[src/rtl/seq_bin2bcd_multi.sv]
// Multi-channel sequential binary-to-BCD converter (double dabble, one bit per clock)
// with valid/ready handshakes, per-channel overflow and optional saturation.
module seq_bin2bcd_multi #(
   parameter int unsigned WIDTH    = 6,
   parameter int unsigned DIGITS   = 2,
   parameter int unsigned NCH      = 4,
   parameter int unsigned SATURATE = 0
) (
   input  logic                     clk,
   input  logic                     rst_n,
   input  logic                     in_valid,
   output logic                     in_ready,
   input  logic [NCH*WIDTH-1:0]     bin_in,
   output logic                     out_valid,
   input  logic                     out_ready,
   output logic [NCH*DIGITS*4-1:0]  bcd_out,
   output logic [NCH-1:0]           ovf,
   output logic                     busy
);

   localparam int unsigned DW   = DIGITS * 4;
   localparam int unsigned SW   = DW + WIDTH;
   localparam int unsigned CHW  = (NCH > 1) ? $clog2(NCH) : 1;
   localparam int unsigned CNTW = $clog2(WIDTH + 1);

   typedef enum logic [1:0] {IDLE, CONV, DONE} state_t;

   state_t                 state;
   logic [NCH*WIDTH-1:0]   bin_q;
   logic [SW-1:0]          sr;
   logic [CHW-1:0]         ch;
   logic [CNTW-1:0]        cnt;
   logic                   flag;

   logic [DW-1:0]          corr;
   logic [SW-1:0]          sr_shift;
   logic                   flag_nxt;
   logic [DW-1:0]          slot_val;
   logic                   last_bit;
   logic [CHW-1:0]         ch_inc;
   logic [WIDTH-1:0]       chan_nxt;

   // Add-3 correction of every digit, shift, overflow capture and next-channel select
   always_comb begin
      corr = '0;
      for (int unsigned d = 0; d < DIGITS; d++) begin
         if (sr[WIDTH + 4*d +: 4] >= 4'd5)
            corr[4*d +: 4] = sr[WIDTH + 4*d +: 4] + 4'd3;
         else
            corr[4*d +: 4] = sr[WIDTH + 4*d +: 4];
      end
      sr_shift = {corr[DW-2:0], sr[WIDTH-1:0], 1'b0};
      // A set MSB in the top corrected digit is a carry lost past the last digit
      flag_nxt = flag | corr[DW-1];
      slot_val = ((SATURATE != 0) && flag_nxt) ? {DIGITS{4'h9}} : sr_shift[SW-1:WIDTH];
      last_bit = (cnt == CNTW'(WIDTH - 1));
      ch_inc   = ch + CHW'(1);
      chan_nxt = '0;
      for (int unsigned c = 0; c < NCH; c++) begin
         if (CHW'(c) == ch_inc)
            chan_nxt = bin_q[c*WIDTH +: WIDTH];
      end
   end

   // Control FSM and datapath registers; all outputs registered
   always_ff @(posedge clk or negedge rst_n) begin
      if (!rst_n) begin
         state     <= IDLE;
         in_ready  <= 1'b1;
         out_valid <= 1'b0;
         busy      <= 1'b0;
         bcd_out   <= '0;
         ovf       <= '0;
         bin_q     <= '0;
         sr        <= '0;
         ch        <= '0;
         cnt       <= '0;
         flag      <= 1'b0;
      end else begin
         case (state)
            IDLE: begin
               if (in_valid && in_ready) begin
                  bin_q    <= bin_in;
                  ch       <= '0;
                  cnt      <= '0;
                  sr       <= {DW'(0), bin_in[WIDTH-1:0]};
                  flag     <= 1'b0;
                  in_ready <= 1'b0;
                  busy     <= 1'b1;
                  state    <= CONV;
               end
            end
            CONV: begin
               sr   <= sr_shift;
               flag <= flag_nxt;
               cnt  <= cnt + CNTW'(1);
               if (last_bit) begin
                  for (int unsigned c = 0; c < NCH; c++) begin
                     if (CHW'(c) == ch) begin
                        bcd_out[c*DW +: DW] <= slot_val;
                        ovf[c]              <= flag_nxt;
                     end
                  end
                  cnt  <= '0;
                  flag <= 1'b0;
                  // Next channel loads on the same edge so there is no bubble
                  if (ch != CHW'(NCH - 1)) begin
                     ch <= ch_inc;
                     sr <= {DW'(0), chan_nxt};
                  end else begin
                     out_valid <= 1'b1;
                     state     <= DONE;
                  end
               end
            end
            DONE: begin
               if (out_ready) begin
                  out_valid <= 1'b0;
                  busy      <= 1'b0;
                  in_ready  <= 1'b1;
                  state     <= IDLE;
               end
            end
            default: state <= IDLE;
         endcase
      end
   end

endmodule

[config.mk]
export PLATFORM = asap7
export DESIGN_NAME = seq_bin2bcd_multi
export DESIGN_NICKNAME = d
export VERILOG_FILES = /design/src/rtl/seq_bin2bcd_multi.sv
export SDC_FILE = /design/constraint.sdc
export NUM_CORES = 1
export LEC_CHECK = 0
export BUFFER_PORTS_ARGS = -buffer_cell BUFx3_ASAP7_75t_R
export CAP_MARGIN = 20
export CORE_UTILIZATION = 45
export CORNER = BC
export CTS_CLUSTER_SIZE = 30
export DETAILED_ROUTE_END_ITERATION = 8
export HOLD_SLACK_MARGIN = 15.0
export PLACE_DENSITY = 0.69
export SYNTH_ARGS = -nofsm -noshare
export SYNTH_HDL_FRONTEND = slang
export SYNTH_SLANG_ARGS = --single-unit
[constraint.sdc]
# times in ps, capacitances in fF
create_clock -name clk -period 179 [get_ports clk]
set_clock_uncertainty 20 [all_clocks]
set_input_delay 17.9 -clock clk [delete_from_list [all_inputs] [get_ports clk]]
set_output_delay 17.9 -clock clk [all_outputs]
set_load 1 [all_outputs]
==> impl_table.tex, run 1 <==
\begin{tabular}{lr}
\hline
Metric & Value \\
\hline
\multicolumn{2}{l}{\textbf{Floorplan}} \\
\quad Die W & 13.4 µm \\
\quad Floorplan die area & 178 µm² \\
\quad Overall die height & 13.4 µm \\
\quad Initial standard-cell utilization of the core & 46.5\% \\
\quad Core outline area & 125 µm² \\
\quad Core Rows & 41 \\
\quad I/O pin count & 67 \\
\multicolumn{2}{l}{\textbf{STA}} \\
\quad Final Critical Period & 194 ps \\
\quad Final period utilization & 109\% \\
\quad Endpoints failing hold & 0 \\
\quad RSZ-0062 raised after global routing & yes \\
\quad Transition time of the tightest slew-check pin & 81.6 ps \\
\quad Final setup violation count & 71 \\
\quad Final Slew Violations & 0 \\
\quad Highest Clock Rate & 5140 MHz \\
\quad Relative max-transition margin & 74.5\% \\
\quad Worst slack on hold paths & 16.9 ps \\
\quad Worst Slack Setup Final & -15.4 ps \\
\multicolumn{2}{l}{\textbf{Layout}} \\
\quad Fraction of final layout cells sized beyond drive strength 1 & 50.2\% \\
\quad Filler Cells Inserted & 588 \\
\quad Antenna Diode Count & 0 \\
\quad Sequential cell area in the final layout & 29.9 µm² \\
\quad Count of non-filler cells in the finished layout & 797 \\
\quad Final layout net count & 738 \\
\quad Fraction of the core area covered by cells at the end of the flow & 70.2\% \\
\quad Area added between synthesis and finish & 51.2\% \\
\quad Design area & 87.8 µm² \\
\quad Area used by multi-input combinational logic & 24.7 µm² \\
\multicolumn{2}{l}{\textbf{Pwr}} \\
\quad Worst IR Drop VDD & 18.3 mV \\
\quad Sw Ratio & 37.5\% \\
\quad Net switching power & 1350 µW \\
\quad Pwr Density & 41,000 nW/µm² \\
\quad Share of total power in combinational logic & 52.6\% \\
\quad Portion of total power attributed to the clock network & 13.3\% \\
\quad Leakage Power & 0.0466 µW \\
\quad Reg power frac & 34.1\% \\
\quad Power after layout & 3600 µW \\
\quad Cell-internal power & 2250 µW \\
\multicolumn{2}{l}{\textbf{Placed design}} \\
\quad Weighted congestion at the end of routability-driven global placement & 0.549 \\
\quad Number of buffers added on ports & 66 \\
\quad Placed cell count & 636 \\
\quad Post-place instance area & 72.9 µm² \\
\quad Detailed placer's ending HPWL & 908 µm \\
\multicolumn{2}{l}{\textbf{Clocking}} \\
\quad Clock net sink count & 79 \\
\quad Depth of the CTS H-tree & 3 \\
\quad Clock transition at the registers of the reported paths & 19 ps \\
\quad TritonCTS clock tree & built \\
\quad Clock insertion delay at the later pin of the skew report & 48 ps \\
\quad Clock Root Buffer & BUFx4\_ASAP7\_75t\_R \\
\quad Number of buffers created by CTS & 9 \\
\quad Max Buffers Root-to-Sink & 2 \\
\multicolumn{2}{l}{\textbf{Global route}} \\
\quad Wire length of the first global-routing pass & 2.26 mm \\
\quad Most Used Layer, Global Route & M3 \\
\quad GRT M4 Usage & 2.15\% \\
\quad Grt total ovfl & 0 \\
\quad M2 GRT Util & 20.0\% \\
\quad Pin count of the biggest net entering global routing & 26 \\
\quad Via count of the first global-routing pass & 4,727 \\
\quad Global routing usage on M3 & 22.4\% \\
\quad All-Layer GR Usage & 9.92\% \\
\multicolumn{2}{l}{\textbf{Critical path}} \\
\quad Crit-path max FO & 4 \\
\quad Reg-to-reg critical path endpoint & bcd\_out[0] \\
\quad R2R Path Start & cnt[0] \\
\quad Worst path required time & 195 ps \\
\quad Combined buffer and inverter count along the critical path & 3 \\
\quad Number of stages on the worst setup path & 6 \\
\quad Startpoint types & flop \\
\quad Worst path slowest cell & DFFASRHQNx1\_ASAP7\_75t\_R \\
\quad Kind of cell adding the most delay to the critical path & simple AND/OR/NAND/NOR gates \\
\quad WS Path Type & reg -> reg \\
\quad Worst r2r path cells & 6 \\
\quad Crit-path cells & BUFx3, INVx3, AND5x2, BUFx6f, AND3x1, OA21x2 \\
\quad Delay contributed by the slowest stage of the critical path & 45 ps \\
\quad Worst setup path endpoint & bcd\_out[0] \\
\quad Timing startpoint of the critical path & cnt[0] \\
\quad Arrival time of the worst setup path & 210 ps \\
\quad Reg-to-reg setup timing slack & -15 ps \\
\quad Type of element capturing the critical path & flop \\
\multicolumn{2}{l}{\textbf{Routing}} \\
\quad Final routed DRC violation total & 0 \\
\quad Total number of vias & 4,975 \\
\quad Drt wl/cell & 1.88 µm \\
\quad First-iteration detailed-routing DRC count & 123 \\
\quad Total wire length & 1.50 mm \\
\quad Post-detailed-route count of antenna-violating nets & 0 \\
\quad DR vias/cell & 6.24 \\
\quad First-pass DRT Iterations & 4 \\
\multicolumn{2}{l}{\textbf{Run status}} \\
\quad Outcome & finished with violations \\
\quad Violations in the final reports & negative setup slack \\
\multicolumn{2}{l}{\textbf{Synthesis}} \\
\quad Flop and latch count out of synthesis & 79 \\
\quad Synthesized instance count & 386 \\
\quad Post-synthesis instance area & 58.0 µm² \\
\quad Netlist cell types & 34 \\
\quad Average instance area after synthesis & 0.150 µm² \\
\quad Count of synthesis-stage warnings from yosys & 1 \\
\quad Sequential cell area fraction in the yosys report & 51.6\% \\
\multicolumn{2}{l}{\textbf{Hold path}} \\
\quad Hold WC Path Type & reg -> reg \\
\multicolumn{2}{l}{\textbf{Job}} \\
\quad \# Max-Cap Violations & 0 \\
\hline
\end{tabular}
final cells by class:
cell class	instances	area share, %
Clock buffer	12	1.78
Clock inverter	4	0.349
Inverter	66	3.46
Multi-Input combinational cell	218	28.1
Sequential cell	79	34.1
Tap cell	82	2.72
Tie cell	79	3.94
Timing Repair Buffer	257	25.5
layer usage:
| metal | up-vias | wire length (µm) | share of wire [%] |
|---|---|---|---|
| M7 | - | 0 | 0 |
| M6 | 0 | 0 | 0 |
| M5 | 0 | 58 | 3.9 |
| M4 | 54 | 103 | 6.9 |
| M3 | 263 | 844 | 56 |
| M2 | 2766 | 491 | 33 |
| M1 | 1892 | - | - |
cell families after synthesis:
| logic type | after synthesis | synth area share, % |
|---|---|---|
| buf+inv | 88 | 8.04 |
| compound gates | 111 | 22.3 |
| simple gates | 105 | 17.5 |
| flops | 79 | 51.6 |
| xor+xnor | 2 | 0.553 |
| other cells | 1 | 0.0754 |
worst register-to-register path, stage delays in order, from the launching register on:
cell and delay [ps]:
DFFASRHQNx1_ASAP7_75t_R 45, BUFx3_ASAP7_75t_R 20, INVx3_ASAP7_75t_R 9, AND5x2_ASAP7_75t_R 36
BUFx6f_ASAP7_75t_R 17, AND3x1_ASAP7_75t_R 21, OA21x2_ASAP7_75t_R 17
synthesized netlist by cell type:
cell	number	area, µm²
AND5x1_ASAP7_75t_R	11	1.28
OAI21x1_ASAP7_75t_R	5	0.583
OR5x1_ASAP7_75t_R	2	0.233
INVx2_ASAP7_75t_R	4	0.233
BUFx2_ASAP7_75t_R	17	1.24
OR2x2_ASAP7_75t_R	4	0.350
AND2x2_ASAP7_75t_R	27	2.36
OA33x2_ASAP7_75t_R	1	0.146
OR3x1_ASAP7_75t_R	9	0.787
OAI22x1_ASAP7_75t_R	9	1.31
DFFASRHQNx1_ASAP7_75t_R	79	29.9
OA211x2_ASAP7_75t_R	4	0.467
TIEHIx1_ASAP7_75t_R	1	0.0437
NOR2x1_ASAP7_75t_R	12	1.05
INVx4_ASAP7_75t_R	1	0.0875
AO32x1_ASAP7_75t_R	1	0.117
NAND2x2_ASAP7_75t_R	1	0.146
OA31x2_ASAP7_75t_R	2	0.437
AND3x1_ASAP7_75t_R	8	0.700
AO21x1_ASAP7_75t_R	27	2.36
AO221x1_ASAP7_75t_R	4	0.583
NAND2x1_ASAP7_75t_R	12	1.05
NOR2x2_ASAP7_75t_R	1	0.146
OA222x2_ASAP7_75t_R	5	0.875
AND5x2_ASAP7_75t_R	1	0.292
INVx1_ASAP7_75t_R	61	2.67
AOI21x1_ASAP7_75t_R	36	4.20
OA21x2_ASAP7_75t_R	15	1.53
XNOR2x2_ASAP7_75t_R	2	0.321
OA22x2_ASAP7_75t_R	1	0.146
AND4x1_ASAP7_75t_R	12	1.22
AO222x2_ASAP7_75t_R	1	0.175
OR4x1_ASAP7_75t_R	5	0.510
BUFx3_ASAP7_75t_R	5	0.437
registers in the layout (all words and copies together), names as in the netlist:
| register | count |
|---|---|
| flag | 1 |
| state | 2 |
| bin_q | 18 |
| ch | 2 |
| busy | 1 |
| sr | 14 |
| bcd_out | 32 |
| in_ready | 1 |
| ovf | 4 |
| out_valid | 1 |
| cnt | 3 |
cell usage in the layout (no fill, tap or decap), types with 4 or more instances in the layout:
| master | count |
|---|---|
| BUFx6f_ASAP7_75t_R | 25 |
| NAND2x1_ASAP7_75t_R | 11 |
| INVx3_ASAP7_75t_R | 5 |
| AOI21x1_ASAP7_75t_R | 36 |
| BUFx3_ASAP7_75t_R | 105 |
| AND5x1_ASAP7_75t_R | 11 |
| DFFASRHQNx1_ASAP7_75t_R | 79 |
| AND4x1_ASAP7_75t_R | 10 |
| BUFx2_ASAP7_75t_R | 124 |
| INVx1_ASAP7_75t_R | 60 |
| OAI22x1_ASAP7_75t_R | 9 |
| OA222x2_ASAP7_75t_R | 5 |
| NOR2x1_ASAP7_75t_R | 4 |
| AND2x2_ASAP7_75t_R | 20 |
| AO21x1_ASAP7_75t_R | 26 |
| OR3x1_ASAP7_75t_R | 9 |
| AND3x1_ASAP7_75t_R | 6 |
| AND2x4_ASAP7_75t_R | 7 |
| OA21x2_ASAP7_75t_R | 15 |
| NOR2x2_ASAP7_75t_R | 9 |
| OAI21x1_ASAP7_75t_R | 5 |
| OA211x2_ASAP7_75t_R | 4 |
| TIEHIx1_ASAP7_75t_R | 79 |
| OR4x1_ASAP7_75t_R | 5 |
| BUFx4_ASAP7_75t_R | 9 |
| AO221x1_ASAP7_75t_R | 4 |
power groups by stage:
stage / clock network [µW] / registers (µW) / logic (µW)
2_1_floorplan: 0 / 1230 / 1150
5_1_grt: 498 / 1250 / 1960
4_1_cts: 478 / 1220 / 1760
6_report: 479 / 1230 / 1890
3_3_place_gp: 0 / 1230 / 1640
3_5_place_dp: 0 / 1240 / 1650
repair_timing:
| action | in CTS | in global routing |
|---|---|---|
| hold buffers | 124 | 0 |
| endpoints found under the hold margin | 122 | 0 |
| pin swaps | 15 | 29 |
| gates cloned | 1 | 5 |
| setup buffers | 4 | 11 |
| endpoints found under the setup margin | 69 | 72 |
| gates resized for setup | 6 | 39 |
worst min-delay path by stage:
stage / cells after the start / startpoint / to
global route: 1 / sr[5] / sr[6]
global placement: 1 / rst_n / bcd_out[11]
CTS: 1 / sr[5] / sr[6]
floorplan: 0 / rst_n / in_ready
detailed placement: 1 / rst_n / bcd_out[11]
finish: 1 / sr[5] / sr[6]
through the flow:
stage          setup TNS [ps]  worst slack [ps]
6_report                 -698             -15.4
5_1_grt                  -883             -17.2
4_1_cts                  -605             -13.0
3_5_place_dp             -458             -13.0
3_3_place_gp             -344             -9.83
2_1_floorplan            -674             -19.5
(Power assumes the default switching activity.)
==> run 2, diff against run 1 <==
--- a/config.mk
+++ b/config.mk
@@ -7,8 +7,10 @@
 export LEC_CHECK = 0
 export BUFFER_PORTS_ARGS = -buffer_cell BUFx3_ASAP7_75t_R
 export CAP_MARGIN = 20
+export CORE_MARGIN = 1.2
 export CORE_UTILIZATION = 45
 export CORNER = BC
+export CTS_BUF_LIST = BUFx16f_ASAP7_75t_R
 export CTS_CLUSTER_SIZE = 30
 export DETAILED_ROUTE_END_ITERATION = 8
 export HOLD_SLACK_MARGIN = 15.0
==> impl_table.tex, run 2 (synthesis gave the netlist of run 1 again) <==
\begin{tabular}{lr}
\hline
Metric & Value \\
\hline
\multicolumn{2}{l}{\textbf{Clocking}} \\
\quad Max Buffers Root-to-Sink & 2 (unchanged) \\
\quad Number of buffers created by CTS & 9 (unchanged) \\
\quad Clock transition at the registers of the reported paths & 9 ps (-11 ps) \\
\quad TritonCTS clock tree & built \\
\quad Clock Root Buffer & BUFx16f\_ASAP7\_75t\_R \\
\quad Clock insertion delay at the later pin of the skew report & 38 ps (-10 ps) \\
\quad Clock net sink count & 79 (unchanged) \\
\quad Depth of the CTS H-tree & 3 (unchanged) \\
\multicolumn{2}{l}{\textbf{Layout}} \\
\quad Leading cell types in the layout, fill and taps excluded & BUFx3\_ASAP7\_75t\_R, BUFx2\_ASAP7\_75t\_R, DFFASRHQNx1\_ASAP7\_75t\_R, TIEHIx1\_ASAP7\_75t\_R, INVx1\_ASAP7\_75t\_R \\
\quad Area used by multi-input combinational logic & 24.5 µm² (-0.89\%) \\
\quad Fraction of final layout cells sized beyond drive strength 1 & 47.5\% (-2.7 points) \\
\quad Filler Cells Inserted & 653 (+11\%) \\
\quad Antenna Diode Count & 0 (unchanged) \\
\quad Most common cell after layout, fill and taps aside & BUFx3\_ASAP7\_75t\_R \\
\quad Count of non-filler cells in the finished layout & 760 (-4.6\%) \\
\quad Flip-flop count of the largest register after layout & 32 (unchanged) \\
\quad Sequential cell area in the final layout & 29.9 µm² (unchanged) \\
\quad Largest registers ranked by flip-flop count & bcd\_out x32, bin\_q x18, sr x14 \\
\quad Final layout net count & 702 (-4.9\%) \\
\quad Fraction of the core area covered by cells at the end of the flow & 68.9\% (-1.3 points) \\
\quad Area added between synthesis and finish & 48.3\% \\
\quad Most flop-heavy register & bcd\_out \\
\multicolumn{2}{l}{\textbf{Critical path}} \\
\quad Worst r2r path cells & 5 (-1) \\
\quad Arrival time of the worst setup path & 194 ps (-16 ps) \\
\quad Crit-path cells & BUFx3, AND4x2, BUFx6f, AND2x2, AO221x1 \\
\quad Type of element capturing the critical path & flop \\
\quad WS Path Type & reg -> reg \\
\quad Crit-path max FO & 8 (+4) \\
\quad Reg-to-reg setup timing slack & -13 ps (+2 ps) \\
\quad Number of stages on the worst setup path & 5 (-1) \\
\quad Delay contributed by the slowest stage of the critical path & 50 ps (+6 ps) \\
\quad Worst path required time & 181 ps (-13 ps) \\
\quad Combined buffer and inverter count along the critical path & 2 (-1) \\
\quad Kind of cell adding the most delay to the critical path & flip-flops \\
\quad Worst path slowest cell & DFFASRHQNx1\_ASAP7\_75t\_R \\
\quad Reg-to-reg critical path endpoint & sr[1] \\
\quad Startpoint types & flop \\
\quad R2R Path Start & state[0] \\
\multicolumn{2}{l}{\textbf{STA}} \\
\quad Setup\_tns & -601 ps (+97.8 ps) \\
\quad Relative max-transition margin & 67.2\% (-7.3 points) \\
\quad Final period utilization & 107\% (-1.4 points) \\
\quad Endpoints failing hold & 0 (unchanged) \\
\quad Final Critical Period & 192 ps (-2.45 ps) \\
\quad Final setup violation count & 70 (-1.4\%) \\
\quad RSZ-0062 raised after global routing & yes \\
\quad Final Slew Violations & 0 (unchanged) \\
\quad Worst Slack Setup Final & -13.0 ps (+2.45 ps) \\
\quad Highest Clock Rate & 5210 MHz (+1.3\%) \\
\quad Transition time of the tightest slew-check pin & 105 ps (+23.4 ps) \\
\multicolumn{2}{l}{\textbf{Global route}} \\
\quad Wire length of the first global-routing pass & 2.24 mm (-1.1\%) \\
\quad Grt total ovfl & 0 (unchanged) \\
\quad Via count of the first global-routing pass & 4,578 (-3.2\%) \\
\quad All-Layer GR Usage & 9.04\% (-0.88 points) \\
\quad Pin count of the biggest net entering global routing & 28 (+7.7\%) \\
\multicolumn{2}{l}{\textbf{Placed design}} \\
\quad Detailed placer's ending HPWL & 950 µm (+4.6\%) \\
\quad Weighted congestion at the end of routability-driven global placement & 0.544 (-0.82\%) \\
\quad Placed cell count & 643 (+1.1\%) \\
\quad Number of buffers added on ports & 66 (unchanged) \\
\quad DP Worst Slack & -10.8 ps (+2.24 ps) \\
\multicolumn{2}{l}{\textbf{Floorplan}} \\
\quad I/O pin count & 67 (unchanged) \\
\quad Core Rows & 41 (unchanged) \\
\quad Initial standard-cell utilization of the core & 46.5\% (unchanged) \\
\quad Floorplan die area & 189 µm² (+6.1\%) \\
\quad Die W & 13.8 µm (+3.0\%) \\
\quad Overall die height & 13.8 µm (+3.0\%) \\
\quad Core outline area & 125 µm² (unchanged) \\
\multicolumn{2}{l}{\textbf{Routing}} \\
\quad Post-detailed-route count of antenna-violating nets & 0 (unchanged) \\
\quad Total wire length & 1.39 mm (-7.3\%) \\
\quad Total number of vias & 4,764 (-4.2\%) \\
\quad First-pass DRT Iterations & 4 (unchanged) \\
\quad First-iteration detailed-routing DRC count & 87 (-29\%) \\
\quad Final routed DRC violation total & 0 (unchanged) \\
\quad DR vias/cell & 6.27 (+0.42\%) \\
\quad Drt wl/cell & 1.83 µm (-2.8\%) \\
\multicolumn{2}{l}{\textbf{Job}} \\
\quad \# Max-Cap Violations & 0 (unchanged) \\
\multicolumn{2}{l}{\textbf{Hold path}} \\
\quad Hold WC Path Type & reg -> reg \\
\quad Hold Startpoint & sr[5] \\
\quad Cell depth of the worst hold path & 1 (unchanged) \\
\quad Worst hold path endpoint & sr[6] \\
\multicolumn{2}{l}{\textbf{Run status}} \\
\quad Violations in the final reports & negative setup slack \\
\quad Outcome & finished with violations \\
\multicolumn{2}{l}{\textbf{Pwr}} \\
\quad Leakage Power & 0.0460 µW (-1.4\%) \\
\quad Worst IR Drop VDD & 22.8 mV (+24\%) \\
\quad Pwr Density & 43,900 nW/µm² (+7.0\%) \\
\hline
\end{tabular}
## run 2: area by class of cell
class | count | share of cell area [%]
flip-flops and latches | 79 | 34.8
multi-input cells | 218 | 28.4
repair buffers | 221 | 22.7
tie cells | 79 | 4.01
inverters | 66 | 3.52
clock buffers | 9 | 3.35
well taps | 82 | 2.78
clock inverters | 6 | 0.423
## run 2: repair_timing
action                                 CTS  global route
endpoints found under the hold margin  111             0
gates cloned                             1             2
pin swaps                               17            23
gates resized for setup                 15            15
setup endpoints to repair               71            73
setup buffers                            2             1
hold buffers                            96             0
## run 2: report_power, final
part	internal [µW]	switching, µW
logic	944	844
clock network	467	280
registers	1020	227
total	2430	1350
## run 2: metrics by stage
stage	cell area [µm²]	hold slack, ps	power (µW)
floorplan	61.9	-27.9	2390
global placement	73.8	7.65	2880
detailed placement	73.8	7.15	2900
CTS	85.1	16.6	3750
global route	86.1	18.4	3900
finish	86.1	17.8	3780
## run 2: worst max-delay path by stage
| stage | slack (ps) | end | startpoint |
|---|---|---|---|
| 2_1_floorplan | -19 | bcd_out[17] | cnt[1] |
| 3_3_place_gp | -10 | sr[5] | ch[1] |
| 3_5_place_dp | -11 | sr[5] | ch[1] |
| 4_1_cts | -11 | sr[2] | ch[1] |
| 5_1_grt | -16 | sr[2] | ch[1] |
| 6_report | -13 | sr[1] | state[0] |
## run 2: metal layers
metal	track usage [%]	wire, µm	vias up
M1	-	-	1819
M2	18.1	468	2618
M3	20.6	771	280
M4	2.08	101	47
M5	3.11	47	0
M6	0	0	0
M7	0	0	-
## run 2: worst register-to-register path: stages, from the launching register on
cell and delay [ps]:
DFFASRHQNx1_ASAP7_75t_R 50, BUFx3_ASAP7_75t_R 19, AND4x2_ASAP7_75t_R 31, BUFx6f_ASAP7_75t_R 21, AND2x2_ASAP7_75t_R 21, AO221x1_ASAP7_75t_R 14
==> run 3, diff against run 2 <==
--- a/config.mk
+++ b/config.mk
@@ -5,6 +5,7 @@
 export SDC_FILE = /design/constraint.sdc
 export NUM_CORES = 1
 export LEC_CHECK = 0
+export ABC_AREA = 1
 export BUFFER_PORTS_ARGS = -buffer_cell BUFx3_ASAP7_75t_R
 export CAP_MARGIN = 20
 export CORE_MARGIN = 1.2
==> impl_table.tex, run 3 <==
\begin{tabular}{lr}
\hline
Metric & Value \\
\hline
\multicolumn{2}{l}{\textbf{Clocking}} \\
\quad Clock transition at the registers of the reported paths & 9 ps (about the same) \\
\quad Clock Root Buffer & BUFx16f\_ASAP7\_75t\_R \\
\quad Max Buffers Root-to-Sink & 2 (unchanged) \\
\quad Number of buffers created by CTS & 9 (unchanged) \\
\quad Clock net sink count & 79 (unchanged) \\
\quad TritonCTS clock tree & built \\
\quad Depth of the CTS H-tree & 3 (unchanged) \\
\quad Clock insertion delay at the later pin of the skew report & 38 ps (about the same) \\
\multicolumn{2}{l}{\textbf{STA}} \\
\quad Highest Clock Rate & 5290 MHz (+1.5\%) \\
\quad Setup\_tns & -276 ps (+325 ps) \\
\quad Final period utilization & 106\% (-1.5 points) \\
\quad Endpoints failing hold & 0 (unchanged) \\
\quad Worst Slack Setup Final & -10.2 ps (+2.76 ps) \\
\quad Relative max-transition margin & 67.2\% (about the same) \\
\quad Final Slew Violations & 0 (unchanged) \\
\quad Transition time of the tightest slew-check pin & 105 ps (+0.0601 ps) \\
\quad RSZ-0062 raised after global routing & yes \\
\quad Final setup violation count & 50 (-29\%) \\
\quad Final Critical Period & 189 ps (-2.76 ps) \\
\multicolumn{2}{l}{\textbf{Critical path}} \\
\quad Type of element capturing the critical path & flop \\
\quad WS Path Type & reg -> reg \\
\quad Startpoint types & flop \\
\quad Crit-path max FO & 7 (-1) \\
\quad Worst r2r path cells & 8 (+3) \\
\quad Arrival time of the worst setup path & 191 ps (-3 ps) \\
\quad Worst path required time & 181 ps (about the same) \\
\multicolumn{2}{l}{\textbf{Pwr}} \\
\quad Cell-internal power & 957 µW (-61\%) \\
\quad Portion of total power attributed to the clock network & 58.4\% (+39 points) \\
\quad Share of total power in combinational logic & 7.8\% (-39 points) \\
\quad Sw Ratio & 25.6\% (-10 points) \\
\quad Worst IR Drop VDD & 9.74 mV (-57\%) \\
\quad Leakage Power & 0.0585 µW (+27\%) \\
\quad Pwr Density & 14,400 nW/µm² (-67\%) \\
\quad Net switching power & 330 µW (-76\%) \\
\quad Reg power frac & 33.8\% (+0.9 points) \\
\multicolumn{2}{l}{\textbf{Synthesis}} \\
\quad Netlist cell types & 31 (-8.8\%) \\
\quad Average instance area after synthesis & 0.148 µm² (-1.4\%) \\
\quad Fraction of registers with async set/reset & 100\% (unchanged) \\
\quad Synthesized instance count & 405 (+4.9\%) \\
\quad Post-synth top area share & 49.9\% (-1.7 points) \\
\quad Commonest cells in the synthesized netlist & DFFASRHQNx1\_ASAP7\_75t\_R, INVx1\_ASAP7\_75t\_R, NOR2x1\_ASAP7\_75t\_R \\
\quad Flop and latch count out of synthesis & 79 (unchanged) \\
\quad Cell taking the most area after synthesis & DFFASRHQNx1\_ASAP7\_75t\_R \\
\quad Top-count cell post-synth & DFFASRHQNx1\_ASAP7\_75t\_R \\
\quad Count of synthesis-stage warnings from yosys & 1 (unchanged) \\
\quad Post-synthesis instance area & 60.0 µm² (+3.4\%) \\
\quad Sequential cell area fraction in the yosys report & 49.9\% (-1.7 points) \\
\quad Most used DFF post-synth & DFFASRHQNx1\_ASAP7\_75t\_R \\
\quad Top post-synthesis cells by area & DFFASRHQNx1\_ASAP7\_75t\_R, NOR2x1\_ASAP7\_75t\_R, AOI21x1\_ASAP7\_75t\_R \\
\multicolumn{2}{l}{\textbf{Routing}} \\
\quad Final routed DRC violation total & 0 (unchanged) \\
\quad Total wire length & 1.25 mm (-9.9\%) \\
\quad DR vias/cell & 5.59 (-11\%) \\
\quad Total number of vias & 4,477 (-6.0\%) \\
\quad Post-detailed-route count of antenna-violating nets & 0 (unchanged) \\
\quad First-iteration detailed-routing DRC count & 84 (-3.4\%) \\
\quad Drt wl/cell & 1.56 µm (-14\%) \\
\quad First-pass DRT Iterations & 3 (-1) \\
\multicolumn{2}{l}{\textbf{Job}} \\
\quad \# Max-Cap Violations & 0 (unchanged) \\
\multicolumn{2}{l}{\textbf{Floorplan}} \\
\quad Core outline area & 130 µm² (+4.4\%) \\
\quad Floorplan die area & 195 µm² (+2.8\%) \\
\quad Initial standard-cell utilization of the core & 46.0\% (-0.44 points) \\
\quad Die W & 13.9 µm (+1.4\%) \\
\quad Core Rows & 42 (+2.4\%) \\
\quad Overall die height & 13.9 µm (+1.4\%) \\
\quad I/O pin count & 67 (unchanged) \\
\multicolumn{2}{l}{\textbf{Layout}} \\
\quad Filler Cells Inserted & 656 (+0.46\%) \\
\quad Leading cell types in the layout, fill and taps excluded & BUFx3\_ASAP7\_75t\_R, BUFx2\_ASAP7\_75t\_R, DFFASRHQNx1\_ASAP7\_75t\_R, TIEHIx1\_ASAP7\_75t\_R, INVx1\_ASAP7\_75t\_R \\
\quad Area added between synthesis and finish & 49.1\% \\
\quad Final layout net count & 740 (+5.4\%) \\
\quad Fraction of final layout cells sized beyond drive strength 1 & 43.4\% (-4.1 points) \\
\quad Antenna Diode Count & 0 (unchanged) \\
\quad Flip-flop count of the largest register after layout & 32 (unchanged) \\
\quad Most flop-heavy register & bcd\_out \\
\quad Fraction of the core area covered by cells at the end of the flow & 68.6\% (-0.27 points) \\
\quad Largest registers ranked by flip-flop count & bcd\_out x32, bin\_q x18, sr x14 \\
\quad Most common cell after layout, fill and taps aside & BUFx3\_ASAP7\_75t\_R \\
\multicolumn{2}{l}{\textbf{Global route}} \\
\quad Via count of the first global-routing pass & 4,453 (-2.7\%) \\
\quad Most Used Layer, Global Route & M2 \\
\quad Pin count of the biggest net entering global routing & 29 (+3.6\%) \\
\quad Global routing usage on M3 & 17.4\% (-3.2 points) \\
\quad Wire length of the first global-routing pass & 2.06 mm (-8.0\%) \\
\quad GRT M4 Usage & 2.12\% (+0.035 points) \\
\quad M2 GRT Util & 17.9\% (-0.13 points) \\
\quad All-Layer GR Usage & 8.25\% (-0.79 points) \\
\quad Grt total ovfl & 0 (unchanged) \\
\multicolumn{2}{l}{\textbf{Hold path}} \\
\quad Cell depth of the worst hold path & 6 (+5) \\
\quad Hold WC Path Type & in -> reg \\
\multicolumn{2}{l}{\textbf{Run status}} \\
\quad Outcome & finished with violations \\
\quad Violations in the final reports & negative setup slack \\
\multicolumn{2}{l}{\textbf{Placed design}} \\
\quad Number of buffers added on ports & 66 (unchanged) \\
\quad Weighted congestion at the end of routability-driven global placement & 0.536 (-1.5\%) \\
\quad Detailed placer's ending HPWL & 884 µm (-6.9\%) \\
\hline
\end{tabular}
run 3: final cells by class:
cell class              count  area [µm²]  share of cell area [%]
well taps                  84        2.45                    2.74
repair inverters            1      0.0583                  0.0651
flip-flops and latches     79        29.9                    33.5
repair buffers            230        20.5                    22.9
clock inverters             7       0.423                   0.472
inverters                  68        3.19                    3.57
multi-input cells         244        26.6                    29.8
clock buffers               9        2.89                    3.22
tie cells                  79        3.46                    3.86
run 3: power by group through the flow:
stage | clock network (µW) | logic, µW | registers [µW]
after global placement | 0 | 51.7 | 443
after detailed placement | 0 | 52.0 | 443
final | 751 | 100 | 435
after CTS | 756 | 98.2 | 435
after global routing | 779 | 106 | 434
after floorplan | 0 | 16.2 | 443
run 3: timing repair:
item                                    in CTS  in global routing
pin swaps                                   13                 12
endpoints found under the setup margin      75                 67
setup buffers                               11                  3
endpoints found under the hold margin      108                  0
resized for setup                           17                 18
hold buffers                                98                  0
gates cloned                                 1                  2
run 3: cell families (layout without fill, tap and decap cells):
kind of cell	Yosys count	after routing	share of synthesized area, %
AOI/OAI and AO/OA	102	102	18.3
xor gates and xnor gates	4	4	1.07
buffers and inverters	81	315	7.82
DFF	79	79	49.9
other	1	79	0.0729
and+or+nand+nor	138	138	22.8
run 3: per-stage QoR:
step | total power, µW | instance area [µm²] | setup slack [ps] | hold slack [ps] | instances
after floorplan | 459 | 63.9 | -33.1 | -27.9 | 483
after global placement | 495 | 75.8 | -11.5 | 7.88 | 670
after detailed placement | 495 | 75.8 | -13.6 | 9.19 | 670
after CTS | 1290 | 88.2 | -9.37 | 16.2 | 796
after global routing | 1320 | 89.5 | -16.7 | 18.4 | 801
final | 1290 | 89.5 | -10.2 | 17.3 | 801
run 3: critical path, stage by stage, from the launching register on:
cell,delay [ps]
DFFASRHQNx1_ASAP7_75t_R,44
INVx2_ASAP7_75t_R,11
NOR2x2_ASAP7_75t_R,16
INVx8_ASAP7_75t_R,7
NOR2x2_ASAP7_75t_R,13
NAND2x2_ASAP7_75t_R,15
BUFx6f_ASAP7_75t_R,21
BUFx6f_ASAP7_75t_R,15
OAI21x1_ASAP7_75t_R,8
run 3: layer usage:
layer  up-vias  part of all wire [%]  routed length (µm)
M7           -                     0                   0
M6           0                     0                   0
M5           0                   3.9                  49
M4          48                   7.5                  94
M3         207                    51                 640
M2        2415                    37                 468
M1        1807                     -                   -
run 3: final timing paths:
kind                                   from          end  slack [ps]
max in group asynchronous             rst_n  bcd_out[24]          62
worst max-delay path               state[1]   bcd_out[9]         -10
min in group asynchronous             rst_n       ovf[1]          20
worst min-delay path             bin_in[15]    bin_q[15]          17
worst max register to register     state[1]   bcd_out[9]         -10
worst min register to register  bcd_out[31]  bcd_out[31]          27
